$ cat src/rtl/reg_scoreboard.sv
// reg_scoreboard: per-register pending-write counters that stall issue on
// read-after-write hazards or when the destination counter is saturated.
module reg_scoreboard #(
    parameter int CNT_W = 2
) (
    input  logic        Clk,
    input  logic        Clrn,
    input  logic        Issue,
    input  logic [4:0]  Rs,
    input  logic [4:0]  Rt,
    input  logic        UseRs,
    input  logic        UseRt,
    input  logic [4:0]  Rd,
    input  logic        WReg,
    input  logic        WbEn,
    input  logic [4:0]  WbRd,
    output logic        Stall,
    output logic [31:0] Busy,
    output logic        Err
);
    localparam logic [CNT_W-1:0] MAXC = {CNT_W{1'b1}};
    logic [CNT_W-1:0] r_cnt [32];
    logic             r_err;
    logic             w_haz_rs, w_haz_rt, w_sat, w_inc, w_dec, w_bad_wb;
    // Entry 0 is never incremented, so it stays zero and register 0 is never busy.
    assign w_haz_rs = UseRs && Rs != '0 && r_cnt[Rs] != '0;
    assign w_haz_rt = UseRt && Rt != '0 && r_cnt[Rt] != '0;
    assign w_sat    = WReg && Rd != '0 && r_cnt[Rd] == MAXC;
    assign Stall    = Issue && (w_haz_rs || w_haz_rt || w_sat);
    assign w_inc    = Issue && !Stall && WReg && Rd != '0;
    assign w_dec    = WbEn && WbRd != '0 && r_cnt[WbRd] != '0;
    assign w_bad_wb = WbEn && WbRd != '0 && r_cnt[WbRd] == '0;
    assign Err      = r_err;
    always_comb
        for (int i = 0; i < 32; i++) Busy[i] = r_cnt[i] != '0;
    always_ff @(posedge Clk or negedge Clrn) begin
        if (!Clrn) begin
            for (int i = 0; i < 32; i++) r_cnt[i] <= '0;
            r_err <= 1'b0;
        end else begin
            for (int i = 0; i < 32; i++) begin
                if (w_inc && Rd == 5'(i) && !(w_dec && WbRd == 5'(i)))
                    r_cnt[i] <= r_cnt[i] + CNT_W'(1);
                else if (w_dec && WbRd == 5'(i) && !(w_inc && Rd == 5'(i)))
                    r_cnt[i] <= r_cnt[i] - CNT_W'(1);
            end
            r_err <= r_err | w_bad_wb;
        end
    end
endmodule

$ cat config.mk
export PLATFORM = asap7
export DESIGN_NAME = reg_scoreboard
export DESIGN_NICKNAME = d
export VERILOG_FILES = /design/src/rtl/reg_scoreboard.sv
export SDC_FILE = /design/constraint.sdc
export NUM_CORES = 1
export LEC_CHECK = 0
export BUFFER_PORTS_ARGS = -buffer_cell BUFx2_ASAP7_75t_R
export CAP_MARGIN = 15
export CORE_UTILIZATION = 60
export CORNER = TC
export CTS_BUF_LIST = BUFx4_ASAP7_75t_R
export DETAILED_ROUTE_END_ITERATION = 12
export PLACE_DENSITY_LB_ADDON = 0.3
export REMOVE_ABC_BUFFERS = 1
export SLEW_MARGIN = 25
export SYNTH_ARGS = -nofsm -noshare
export SYNTH_HDL_FRONTEND = slang
export SYNTH_SLANG_ARGS = --single-unit
$ cat constraint.sdc
# times in ps, capacitances in fF
create_clock -name Clk -period 1916 [get_ports Clk]
set_input_delay 574.8 -clock Clk [delete_from_list [all_inputs] [get_ports Clk]]
set_output_delay 574.8 -clock Clk [all_outputs]
set_load 5 [all_outputs]
* Word-level counts from Yosys, hierarchy flattened
Index checks and enable logic that the tools add are counted.
Operators by class: add/sub/neg operators 64, reductions and logical operators 282, magnitude comparators 4, equal/unequal tests 63, mux-type cells 76, bitwise gates (word level) 5
Operators by type and width (number):
- == test 5 bit, second input constant | 32
- two-way mux 2 bit | 72
- logical AND 1 bit | 141
- nonzero test 2 bit | 67
- == test 5 x 4 -> 1 bit, second input constant | 16
- zero test 1 bit | 65
- adder 2 x 1 -> 2 bit, second input constant | 32
- subtractor 2 x 1 -> 2 bit, second input constant | 32
- binary-select mux 2 bit (select 5 bit) | 4
- == test 5 x 3 -> 1 bit, second input constant | 8
- >= comparator 6 bit, second input constant | 4
- NOT 5 -> 6 bit | 4
- == test 5 x 2 -> 1 bit, second input constant | 4
- nonzero test 5 bit | 4
- == test 5 x 1 -> 1 bit, second input constant | 2
- zero test 5 bit | 2
- == test 2 bit, second input constant | 1
- zero test 2 bit | 1
- logical OR 1 bit | 2
- OR 1 bit | 1
Word-level totals: flip-flop bits (word level) 65, output and inout port bits 34

* Longest topological paths before layout
Gate-level depths: netlist (run 1).
depth in word-level cells 18, depth in mapped cells 12, mapped depth without buffers 8

* Worst setup path before layout (run 1)
No wires, ideal clock.
kind input to output, start point input port Rt[0], end point output port Stall, stages 10, data arrival time 847.3 ps, path slack 493.9 ps, data required time 1341.2 ps, path buffers 3, cells stage by stage BUFx3 BUFx6f INVx1 AOI211x1 OR3x1 AO32x1 OA22x2 OR3x1 BUFx2 OA21x2
On the way: word-level cells in the longest chain between the ends 9, elaborated cells between the ends (all ways) 11, those cells by class mux: 3; bitwise: 1; reduce/logical: 7
Ends and longest elaborated chain:
- start: declaration | RTL line 10 | input logic [4:0] Rt,
- NOT 5 -> 6 bit (implied by the code) | RTL line 27 | assign w_haz_rt = UseRt && Rt != '0 && r_cnt[Rt] != '0;
- binary-select mux 2 bit (select 5 bit) | RTL line 27
- two-way mux 2 bit (implied by the code) (2 in series) | RTL line 27
- nonzero test 2 bit | RTL line 27
- logical AND 1 bit * | RTL line 27
- logical OR 1 bit * (2 in series) | RTL line 29 | assign Stall = Issue && (w_haz_rs || w_haz_rt || w_sat);
- logical AND 1 bit * | RTL line 29
- end: declaration | RTL line 17 | output logic Stall,
Mark *: on every way between the ends. The rest lies on a longest branch, timed or not. The select of a mux whose other input is x is not followed.

* Worst setup path in the final report (run 1)
start point input port Rd[0], end point output port Stall
On the way: word-level cells in the longest chain between the ends 8, elaborated cells between the ends (all ways) 10, those cells by class eq/ne: 1; mux: 3; bitwise: 1; reduce/logical: 5
Ends and longest elaborated chain:
- start: declaration | RTL line 13 | input logic [4:0] Rd,
- NOT 5 -> 6 bit (implied by the code) | RTL line 28 | assign w_sat = WReg && Rd != '0 && r_cnt[Rd] == MAXC;
- binary-select mux 2 bit (select 5 bit) | RTL line 28
- two-way mux 2 bit (implied by the code) (2 in series) | RTL line 28
- == test 2 bit | RTL line 28
- logical AND 1 bit * | RTL line 28
- logical OR 1 bit * | RTL line 29
- logical AND 1 bit * | RTL line 29
Marked as above.

==> flow_summary_export.csv, run 1 <==
group,metric,value,unit
floorplan,die_x,14.9,µm
setup_path,cpMostUsedCell,"BUFx2",
power_and_ir_drop,p_comb_frac,0.507,
timing,hold_viol,0,
global_routing,first_global_vias,7083,
floorplan,std_cell_rows,47,
setup_path,cp_cell_sequence,"BUFx2 -> BUFx3 -> NAND2x1 -> OA211x2 -> OA33x2 -> AND2x2 -> AND3x1 -> OR3x1 -> OA21x2 -> BUFx2",
power_and_ir_drop,swShare,0.460,
yosys,synth-main-ff-cell,"DFFASRHQNx1",
place,io_buffers,59,
setup_path,slowest_stage,"OR3x1",
cells_and_area,syn_to_final_growth,4.39,%
timing,max_slew_margin,0.358,
setup_path,cp_num_cells,10,
power_and_ir_drop,power.density,1950,nW/µm²
power_and_ir_drop,p_seq_frac,0.370,
setup_path,r2r_cells,8,
cells_and_area,diodes,0,
cells_and_area,n_fill_cell,842,
global_routing,grt_pass1_wl,3820,µm
routing,ant_nets,0,
cts,numCtsBuffers,9,
cells_and_area,layout.nets,874,
floorplan,fp.dieArea,222,µm²
setup_path,path_buf_inv,3,
power_and_ir_drop,p_total,203,µW
setup_path,crit_type,"in -> out",
yosys,ys_seq_elements,63,
cts,cts-root-buf,"BUFx4",
routing,drc,0,
power_and_ir_drop,intPower,110,µW
floorplan,core,163,µm²
setup_path,reg2reg_from,"r_cnt[0]",
timing,finalCritPeriodShare,0.846,
yosys,avgSynthCellArea,0.128,µm²
cts,clk_pin_slew,19,ps
cts,cts_tree,"built",
routing,dr.pass1.iters,4,
timing,fin_skew,5.21,ps
setup_path,crit_path_end_kind,"primary output",
setup_path,cp-endpoint,"Stall",
yosys,synthArstFlopShare,1.00,
routing,m2_length,795,µm
cts,cts.sinks,63,
timing,rsz0062_at_grt,"no",
cells_and_area,drive_above_1_share,0.325,
floorplan,dieHeight,14.9,µm
routing,routed_via_density,8.48,
place,place_congestion,0.682,
setup_path,crit_path_start_kind,"input port",
timing,worst_pin_slew,205,ps
routing,wl_m4,389,µm
setup_path,cp-startpoint,"Rd[0]",
yosys,synth_warnings,1,
yosys,ys_types,47,
setup_path,cp.required,1341,ps
timing,min_period,1622,ps
power_and_ir_drop,clock_power_share,0.122,
run,cap_viol_max_count,0,
timing,tns,0,ps
setup_path,regToRegEndpoint,"r_cnt[49]",
timing,setup_viol,0,
setup_path,crit_family,"buffers and inverters",
routing,m3_length,1230,µm
setup_path,worst-path-max-fanout,38,
power_and_ir_drop,p_leak,0.0747,µW
setup_path,r2r_setup_slack,1481,ps
routing,drt_wl_total,2520,µm
routing,drt_iter0_drc,222,
cts,cts.path.max_buffers,2,
global_routing,grt_max_degree,64,
cts,post-cts-setup-buffers,0,
global_routing,gr-usage-all-layers,0.136,
cts,cts.repair.resized,0,
power_and_ir_drop,power_switching,93.6,µW
setup_path,crit_path_max_incr_delay,83,ps
setup_path,cp_data_arrival_time,1047,ps
yosys,ys_seq_area_frac,0.239,
min_path,hold_path.class,"reg -> reg",
timing,fmax,0.617,GHz
floorplan,ios,61,
timing,slew_viol_final,0,
yosys,synthCells,781,
status,status,"completed",
power_and_ir_drop,ir_drop,0.416,mV
global_routing,grt_overflow_total,0,
cts,insertion_delay,65,ps
floorplan,start_util,0.613,
routing,via_count,8003,
yosys,synth_area,100,µm²
routing,routedWlPerCell,2.67,µm
cts,htreeDepth,3,
cells_and_area,fin_util,0.640,
place,dp_hpwl,1870,µm
cts,postCtsHoldBufs,0,
## cell families (layout without fill, tap and decap cells)
| family | Yosys count | count (layout) | synth area share |
|---|---|---|---|
| AO/OA/AOI/OAI | 172 | 172 | 0.220 |
| XOR/XNOR | 62 | 62 | 0.102 |
| buffers and inverters | 140 | 147 | 0.100 |
| flip-flops | 63 | 63 | 0.239 |
| other | 2 | 64 | 0.000875 |
| AND/OR/NAND/NOR | 342 | 342 | 0.338 |
## flip-flops by register name (all words and copies together), names as in the netlist
register,count
r_cnt,62
Err,1
## per-stage QoR
stage	cell area, µm²	hold slack [ps]	worst slack [ps]	std cells
after floorplan	95.8	58.7	498	775
after global placement	103	62.8	320	930
after detailed placement	103	63.0	311	930
after CTS	104	62.5	310	944
after global routing	104	65.1	292	944
final	104	62.5	294	944
## synthesized netlist by cell type (2+ instances only)
cell type,number,share of area
AND5x1,10,0.012
DFFASRHQNx1,63,0.24
AO21x1,20,0.017
AND3x1,64,0.056
AO31x2,3,0.0070
AO32x1,3,0.0035
AO22x1,4,0.0052
BUFx3,10,0.0087
BUFx6f,9,0.013
OAI21x1,15,0.017
AOI21x1,4,0.0047
BUFx12f,5,0.013
OA21x2,22,0.022
NAND3x1,28,0.045
NAND2x2,3,0.0044
INVx1,71,0.031
AO211x2,6,0.014
OR2x2,12,0.010
OR4x1,25,0.026
OA211x2,64,0.075
BUFx4f,4,0.0047
AND4x1,23,0.023
OA22x2,3,0.0044
OR5x1,13,0.015
NAND2x1,104,0.091
OR3x1,12,0.010
NOR2x1,11,0.0096
XOR2x2,3,0.0048
AOI211x1,13,0.023
AND2x2,32,0.028
XNOR2x1,21,0.037
BUFx2,40,0.029
OA33x2,5,0.0073
XNOR2x2,38,0.061
OA31x2,5,0.011
AO221x1,2,0.0029
## cells in the final DEF, fill, tap and decap left out, types with 2 or more instances in the layout
cell type,Yosys,final
OR2x2,12,12
AND3x1,64,64
OA31x2,5,5
XNOR2x1,21,21
BUFx2,40,59
AOI21x1,4,4
DFFASRHQNx1,63,63
OA33x2,5,5
AO22x1,4,4
XNOR2x2,38,38
NAND2x2,3,3
NOR2x1,11,11
OA22x2,3,3
AND2x2,32,32
OA211x2,64,64
OR5x1,13,13
OAI21x1,15,15
XOR2x2,3,3
AO221x1,2,2
NAND3x1,28,28
OR4x1,25,25
TIEHIx1,1,63
OR3x1,12,12
AND4x1,23,23
INVx1,71,71
BUFx3,10,2
BUFx4,0,12
AO211x2,6,6
INVx2,1,3
AO21x1,20,20
NAND2x1,104,104
AND5x1,10,10
AO32x1,3,3
OA21x2,22,22
AOI211x1,13,13
AO31x2,3,3
## final cells by class
cell class	instances	area (µm²)	share of cell area
clock buffer	12	1.22	0.0117
clock inverter	2	0.117	0.00112
inverter	72	3.16	0.0303
multi-input combinational	576	66.0	0.632
sequential	63	23.9	0.229
tap	94	2.74	0.0263
tie	64	2.80	0.0268
timing repair buffer	61	4.48	0.0429
## power by group through the flow
stage | clock, µW | sequential, µW | combinational, µW
CTS | 25.0 | 75.2 | 102
global route | 26.3 | 76.8 | 107
floorplan | 0 | 72.3 | 82.0
global placement | 0 | 75.6 | 101
finish | 24.9 | 75.4 | 103
detailed placement | 0 | 76.2 | 102
## metal layers
| layer | vias up | share of wire | track usage |
|---|---|---|---|
| M2 | 4282 | 0.32 | 0.311 |
| M1 | 2813 | - | - |
| M5 | 2 | 0.041 | 0.0438 |
| M3 | 790 | 0.49 | 0.273 |
| M7 | - | 0 | 0 |
| M6 | 2 | 0 | 0 |
| M4 | 114 | 0.15 | 0.0355 |
## how the worst min path moves through the flow
stage	startpoint	end	slack, ps	depth (start not counted)
3_3_place_gp	r_cnt[47]	r_cnt[47]	63	1
2_1_floorplan	r_cnt[61]	r_cnt[61]	59	1
5_1_grt	r_cnt[55]	r_cnt[55]	65	1
4_1_cts	r_cnt[47]	r_cnt[47]	62	1
6_report	r_cnt[47]	r_cnt[47]	63	1
3_5_place_dp	r_cnt[47]	r_cnt[47]	63	1
(Power assumes the default switching activity.)
==> run 2: changes to the inputs <==
==> constraint.sdc (replaced) <==
# times in ps, capacitances in fF
create_clock -name Clk -period 1610 [get_ports Clk]
set_input_delay 483 -clock Clk [delete_from_list [all_inputs] [get_ports Clk]]
set_output_delay 483 -clock Clk [all_outputs]
set_load 5 [all_outputs]
==> flow_summary_export.csv, run 2 (synthesis gave the netlist of run 1 again) <==
group,metric,value,unit
routing,drc,0,
cells_and_area,largest-register,"r_cnt",
global_routing,use_m3,0.274,
power_and_ir_drop,clock_power_share,0.124,
setup_path,worst-path-max-fanout,37,
power_and_ir_drop,intPower,130,µW
global_routing,top_usage_layer,"M2",
global_routing,grt_pass1_wl,3820,µm
power_and_ir_drop,p_seq_frac,0.369,
cells_and_area,final_area,105,µm²
timing,fmax,0.709,GHz
floorplan,start_util,0.613,
floorplan,die_x,14.9,µm
global_routing,grt_max_degree,64,
global_routing,gr-usage-m4,0.0418,
cells_and_area,drive_above_1_share,0.326,
routing,dr.pass1.iters,4,
floorplan,ios,61,
timing,max_slew_margin,0.342,
cells_and_area,largest_register_ff_count,62,
status,status,"completed",
cts,htreeDepth,3,
power_and_ir_drop,swShare,0.464,
floorplan,fp.dieArea,222,µm²
floorplan,std_cell_rows,47,
power_and_ir_drop,p_leak,0.0749,µW
routing,drt_wl_total,2530,µm
place,dp_hpwl,1880,µm
cells_and_area,fin_cells,946,
setup_path,crit_path_end_kind,"primary output",
cts,insertion_delay,66,ps
cts,numCtsBuffers,9,
power_and_ir_drop,power.density,2320,nW/µm²
setup_path,crit_type,"in -> out",
floorplan,core,163,µm²
timing,setup_viol,0,
cells_and_area,final_common_cell,"NAND2x1",
setup_path,crit_path_start_kind,"input port",
power_and_ir_drop,ir_drop,0.516,mV
cts,cts.repair.resized,0,
routing,routed_via_density,8.45,
global_routing,first_global_vias,7066,
setup_path,cp_data_arrival_time,928,ps
timing,min_period,1411,ps
timing,finalWorstSetupSlack,199,ps
cts,cts_tree,"built",
power_and_ir_drop,power_switching,113,µW
cts,cts-root-buf,"BUFx4",
timing,tns,0,ps
cells_and_area,layout_common_cells,"104 x NAND2x1, 71 x INVx1, 64 x OA211x2, 64 x AND3x1",
cells_and_area,syn_to_final_growth,4.52,%
timing,fin_skew,5.08,ps
global_routing,gr-usage-m2,0.307,
cts,postCtsHoldBufs,0,
global_routing,gr-usage-all-layers,0.136,
cts,cts.path.max_buffers,2,
timing,finalCritPeriodShare,0.876,
routing,via_count,7990,
min_path,hold_path.class,"reg -> reg",
power_and_ir_drop,p_comb_frac,0.507,
cts,post-cts-setup-buffers,0,
cts,cts.sinks,63,
place,placed_cells,930,
place,io_buffers,59,
cts,clk_pin_slew,22,ps
routing,ant_nets,0,
timing,worst_pin_slew,211,ps
place,place_area,103,µm²
global_routing,grt_overflow_total,0,
setup_path,cp.required,1127,ps
run,cap_viol_max_count,0,
cells_and_area,fin_util,0.641,
timing,rsz0062_at_grt,"no",
timing,hold_viol,0,
place,place_congestion,0.679,
cells_and_area,n_fill_cell,854,
place,dp_slack,215,ps
cells_and_area,layout.nets,874,
timing,slew_viol_final,0,
cells_and_area,diodes,0,
floorplan,dieHeight,14.9,µm
routing,drt_iter0_drc,231,
routing,routedWlPerCell,2.67,µm
[run 2: changes by cell type in the layout (fill, tap and decap cells not counted), sizes merged]
cell and change:
INV +3, BUF -1
[run 2: power by group through the flow]
stage	Clock, µW	Sequential [µW]	Combinational (µW)
finish	30.1	89.6	123
floorplan	0	86.1	97.6
global placement	0	89.9	120
detailed placement	0	90.4	122
CTS	30.1	89.2	122
global route	31.5	91.0	127
[run 2: final timing paths]
check / endpoint / from / cells past startpoint / slack (ps)
max reg2reg: r_cnt[18] / r_cnt[24] / 8 / 1178
min in group asynchronous: r_cnt[61] / Clrn / 2 / 462
max: Stall / Rd[0] / 10 / 199
min: r_cnt[61] / r_cnt[61] / 1 / 63
max in group asynchronous: r_cnt[2] / Clrn / 2 / 1093
min reg2reg: r_cnt[61] / r_cnt[61] / 1 / 63
[run 2: stage by stage]
step           power, µW  hold WS, ps
3_5_place_dp         212         62.8
6_report             243         62.7
4_1_cts              241         62.4
3_3_place_gp         210         62.5
5_1_grt              250         64.1
2_1_floorplan        184         58.7
[run 2: worst max-delay path, cell delays in order]
cell,delay (ps)
BUFx2,70
BUFx6f,57
NAND2x1,13
OA211x2,37
OA33x2,40
AND2x2,24
AND3x1,21
OR3x1,81
OA21x2,47
BUFx2,28
[run 2: area by class of cell]
| cell class | count | area, µm² | share of cell area |
|---|---|---|---|
| tie | 64 | 2.80 | 0.0268 |
| inverter | 72 | 3.16 | 0.0303 |
| timing repair buffer | 61 | 4.53 | 0.0434 |
| multi-input combinational | 576 | 66.0 | 0.631 |
| clock inverter | 5 | 0.292 | 0.00279 |
| tap | 94 | 2.74 | 0.0262 |
| sequential | 63 | 23.9 | 0.228 |
| clock buffer | 11 | 1.12 | 0.0107 |
[run 2: layer usage]
layer	vias to the layer above	routed length [µm]
M1	2812	-
M2	4325	798
M3	761	1250
M4	90	383
M5	2	90
M6	0	0
M7	-	0
==> run 3: changes to the inputs <==
--- a/config.mk
+++ b/config.mk
@@ -5,12 +5,12 @@
 export SDC_FILE = /design/constraint.sdc
 export NUM_CORES = 1
 export LEC_CHECK = 0
-export BUFFER_PORTS_ARGS = -buffer_cell BUFx2_ASAP7_75t_R
 export CAP_MARGIN = 15
 export CORE_UTILIZATION = 60
 export CORNER = TC
 export CTS_BUF_LIST = BUFx4_ASAP7_75t_R
 export DETAILED_ROUTE_END_ITERATION = 12
+export DONT_BUFFER_PORTS = 1
 export PLACE_DENSITY_LB_ADDON = 0.3
 export REMOVE_ABC_BUFFERS = 1
 export SLEW_MARGIN = 25
==> flow_summary_export.csv, run 3 (synthesis gave the netlist of run 1 again) <==
group,metric,value,unit
status,status,"completed",
global_routing,first_global_vias,6855,
timing,setup_viol,0,
timing,max_slew_margin,0.536,
floorplan,fp.dieArea,222,µm²
setup_path,crit_type,"in -> out",
cts,postCtsHoldBufs,0,
global_routing,grt_max_degree,73,
floorplan,start_util,0.613,
setup_path,r2r_setup_slack,1162,ps
setup_path,cp_data_arrival_time,807,ps
cells_and_area,final_area,99.9,µm²
cells_and_area,layout_common_cells,"104 x NAND2x1, 71 x INVx1, 64 x OA211x2, 64 x AND3x1",
floorplan,ios,61,
routing,routedWlPerCell,2.85,µm
min_path,min_path_cells,1,
min_path,hold_path.class,"reg -> reg",
cts,clk_pin_slew,21,ps
cells_and_area,n_fill_cell,896,
cts,htreeDepth,3,
routing,wl_m4,399,µm
cts,cts.path.max_buffers,2,
place,io_buffers,0,
floorplan,core,163,µm²
timing,slew_viol_final,0,
cells_and_area,final_common_cell,"NAND2x1",
timing,finalWorstSetupSlack,320,ps
cts,cts-root-buf,"BUFx4",
cells_and_area,largest-register,"r_cnt",
cells_and_area,layout.nets,813,
timing,hold_viol,0,
place,place_congestion,0.680,
cells_and_area,register_area,23.9,µm²
power_and_ir_drop,p_leak,0.0693,µW
floorplan,std_cell_rows,47,
cells_and_area,diodes,0,
place,place_area,98.6,µm²
place,dp_slack,332,ps
cells_and_area,syn_to_final_growth,-0.131,%
global_routing,grt_pass1_wl,3780,µm
cells_and_area,multi_input_area,66.0,µm²
routing,via_count,7730,
setup_path,crit_path_start_kind,"input port",
setup_path,worst-path-max-fanout,26,
routing,drc,0,
timing,tns,0,ps
floorplan,die_x,14.9,µm
timing,fmax,0.775,GHz
place,dp_hpwl,1850,µm
routing,ant_nets,0,
cells_and_area,fin_util,0.612,
routing,drt_iter0_drc,236,
setup_path,r2r_cells,8,
routing,routed_via_density,8.75,
floorplan,dieHeight,14.9,µm
routing,drt_wl_total,2520,µm
cts,cts.repair.resized,0,
cells_and_area,largest_register_ff_count,62,
timing,fin_skew,4.41,ps
setup_path,crit_path_end_kind,"primary output",
cts,insertion_delay,64,ps
cts,post-cts-setup-buffers,0,
power_and_ir_drop,ir_drop,0.497,mV
timing,worst_pin_slew,148,ps
power_and_ir_drop,power.density,2280,nW/µm²
global_routing,grt_overflow_total,0,
routing,dr.pass1.iters,5,
cts,numCtsBuffers,9,
setup_path,cp.required,1127,ps
routing,m3_length,1230,µm
run,cap_viol_max_count,0,
global_routing,gr-usage-all-layers,0.135,
cts,cts_tree,"built",
timing,rsz0062_at_grt,"no",
cts,cts.sinks,63,
timing,min_period,1290,ps
cells_and_area,drive_above_1_share,0.272,
routing,m2_length,777,µm
timing,finalCritPeriodShare,0.801,
[run 3: metal layers]
| metal | vias to the layer above | share of wire | GRT usage |
|---|---|---|---|
| M1 | 2685 | - | - |
| M2 | 4204 | 0.31 | 0.293 |
| M3 | 742 | 0.49 | 0.276 |
| M4 | 95 | 0.16 | 0.0516 |
| M5 | 4 | 0.043 | 0.0396 |
| M6 | 0 | 0.00079 | 0 |
| M7 | - | 0 | 0 |
[run 3: final timing paths]
kind                                start         to
worst max register to register   r_cnt[9]  r_cnt[57]
min in group asynchronous            Clrn  r_cnt[60]
worst min-delay path            r_cnt[55]  r_cnt[55]
worst min register to register  r_cnt[55]  r_cnt[55]
worst max-delay path                Rd[1]      Stall
max in group asynchronous            Clrn   r_cnt[6]
[run 3: critical path: stages]
cell and delay, ps:
INVx2 29, OA211x2 52, OA21x2 24, OR4x1 44, AND3x2 28, OR3x1 77, OA21x2 58
[run 3: area by class of cell]
type,count,area share
Clock buffer,11,0.0112
Inverter,72,0.0317
Multi-Input combinational cell,576,0.661
Clock inverter,3,0.00175
Tap cell,94,0.0274
Tie cell,64,0.0280
Sequential cell,63,0.239
[run 3: report_power, final]
part           internal, µW  switching (µW)  total [µW]
Combinational          50.3            58.4         109
Clock                  12.7            16.4        29.1
Sequential             59.9            29.8        89.7
[run 3: stage by stage]
| step | std cells | hold WS, ps | power (µW) |
|---|---|---|---|
| floorplan | 775 | 58.7 | 184 |
| global placement | 869 | 62.8 | 196 |
| detailed placement | 869 | 63.6 | 198 |
| CTS | 883 | 63.2 | 227 |
| global route | 883 | 65.0 | 234 |
| finish | 883 | 63.1 | 228 |
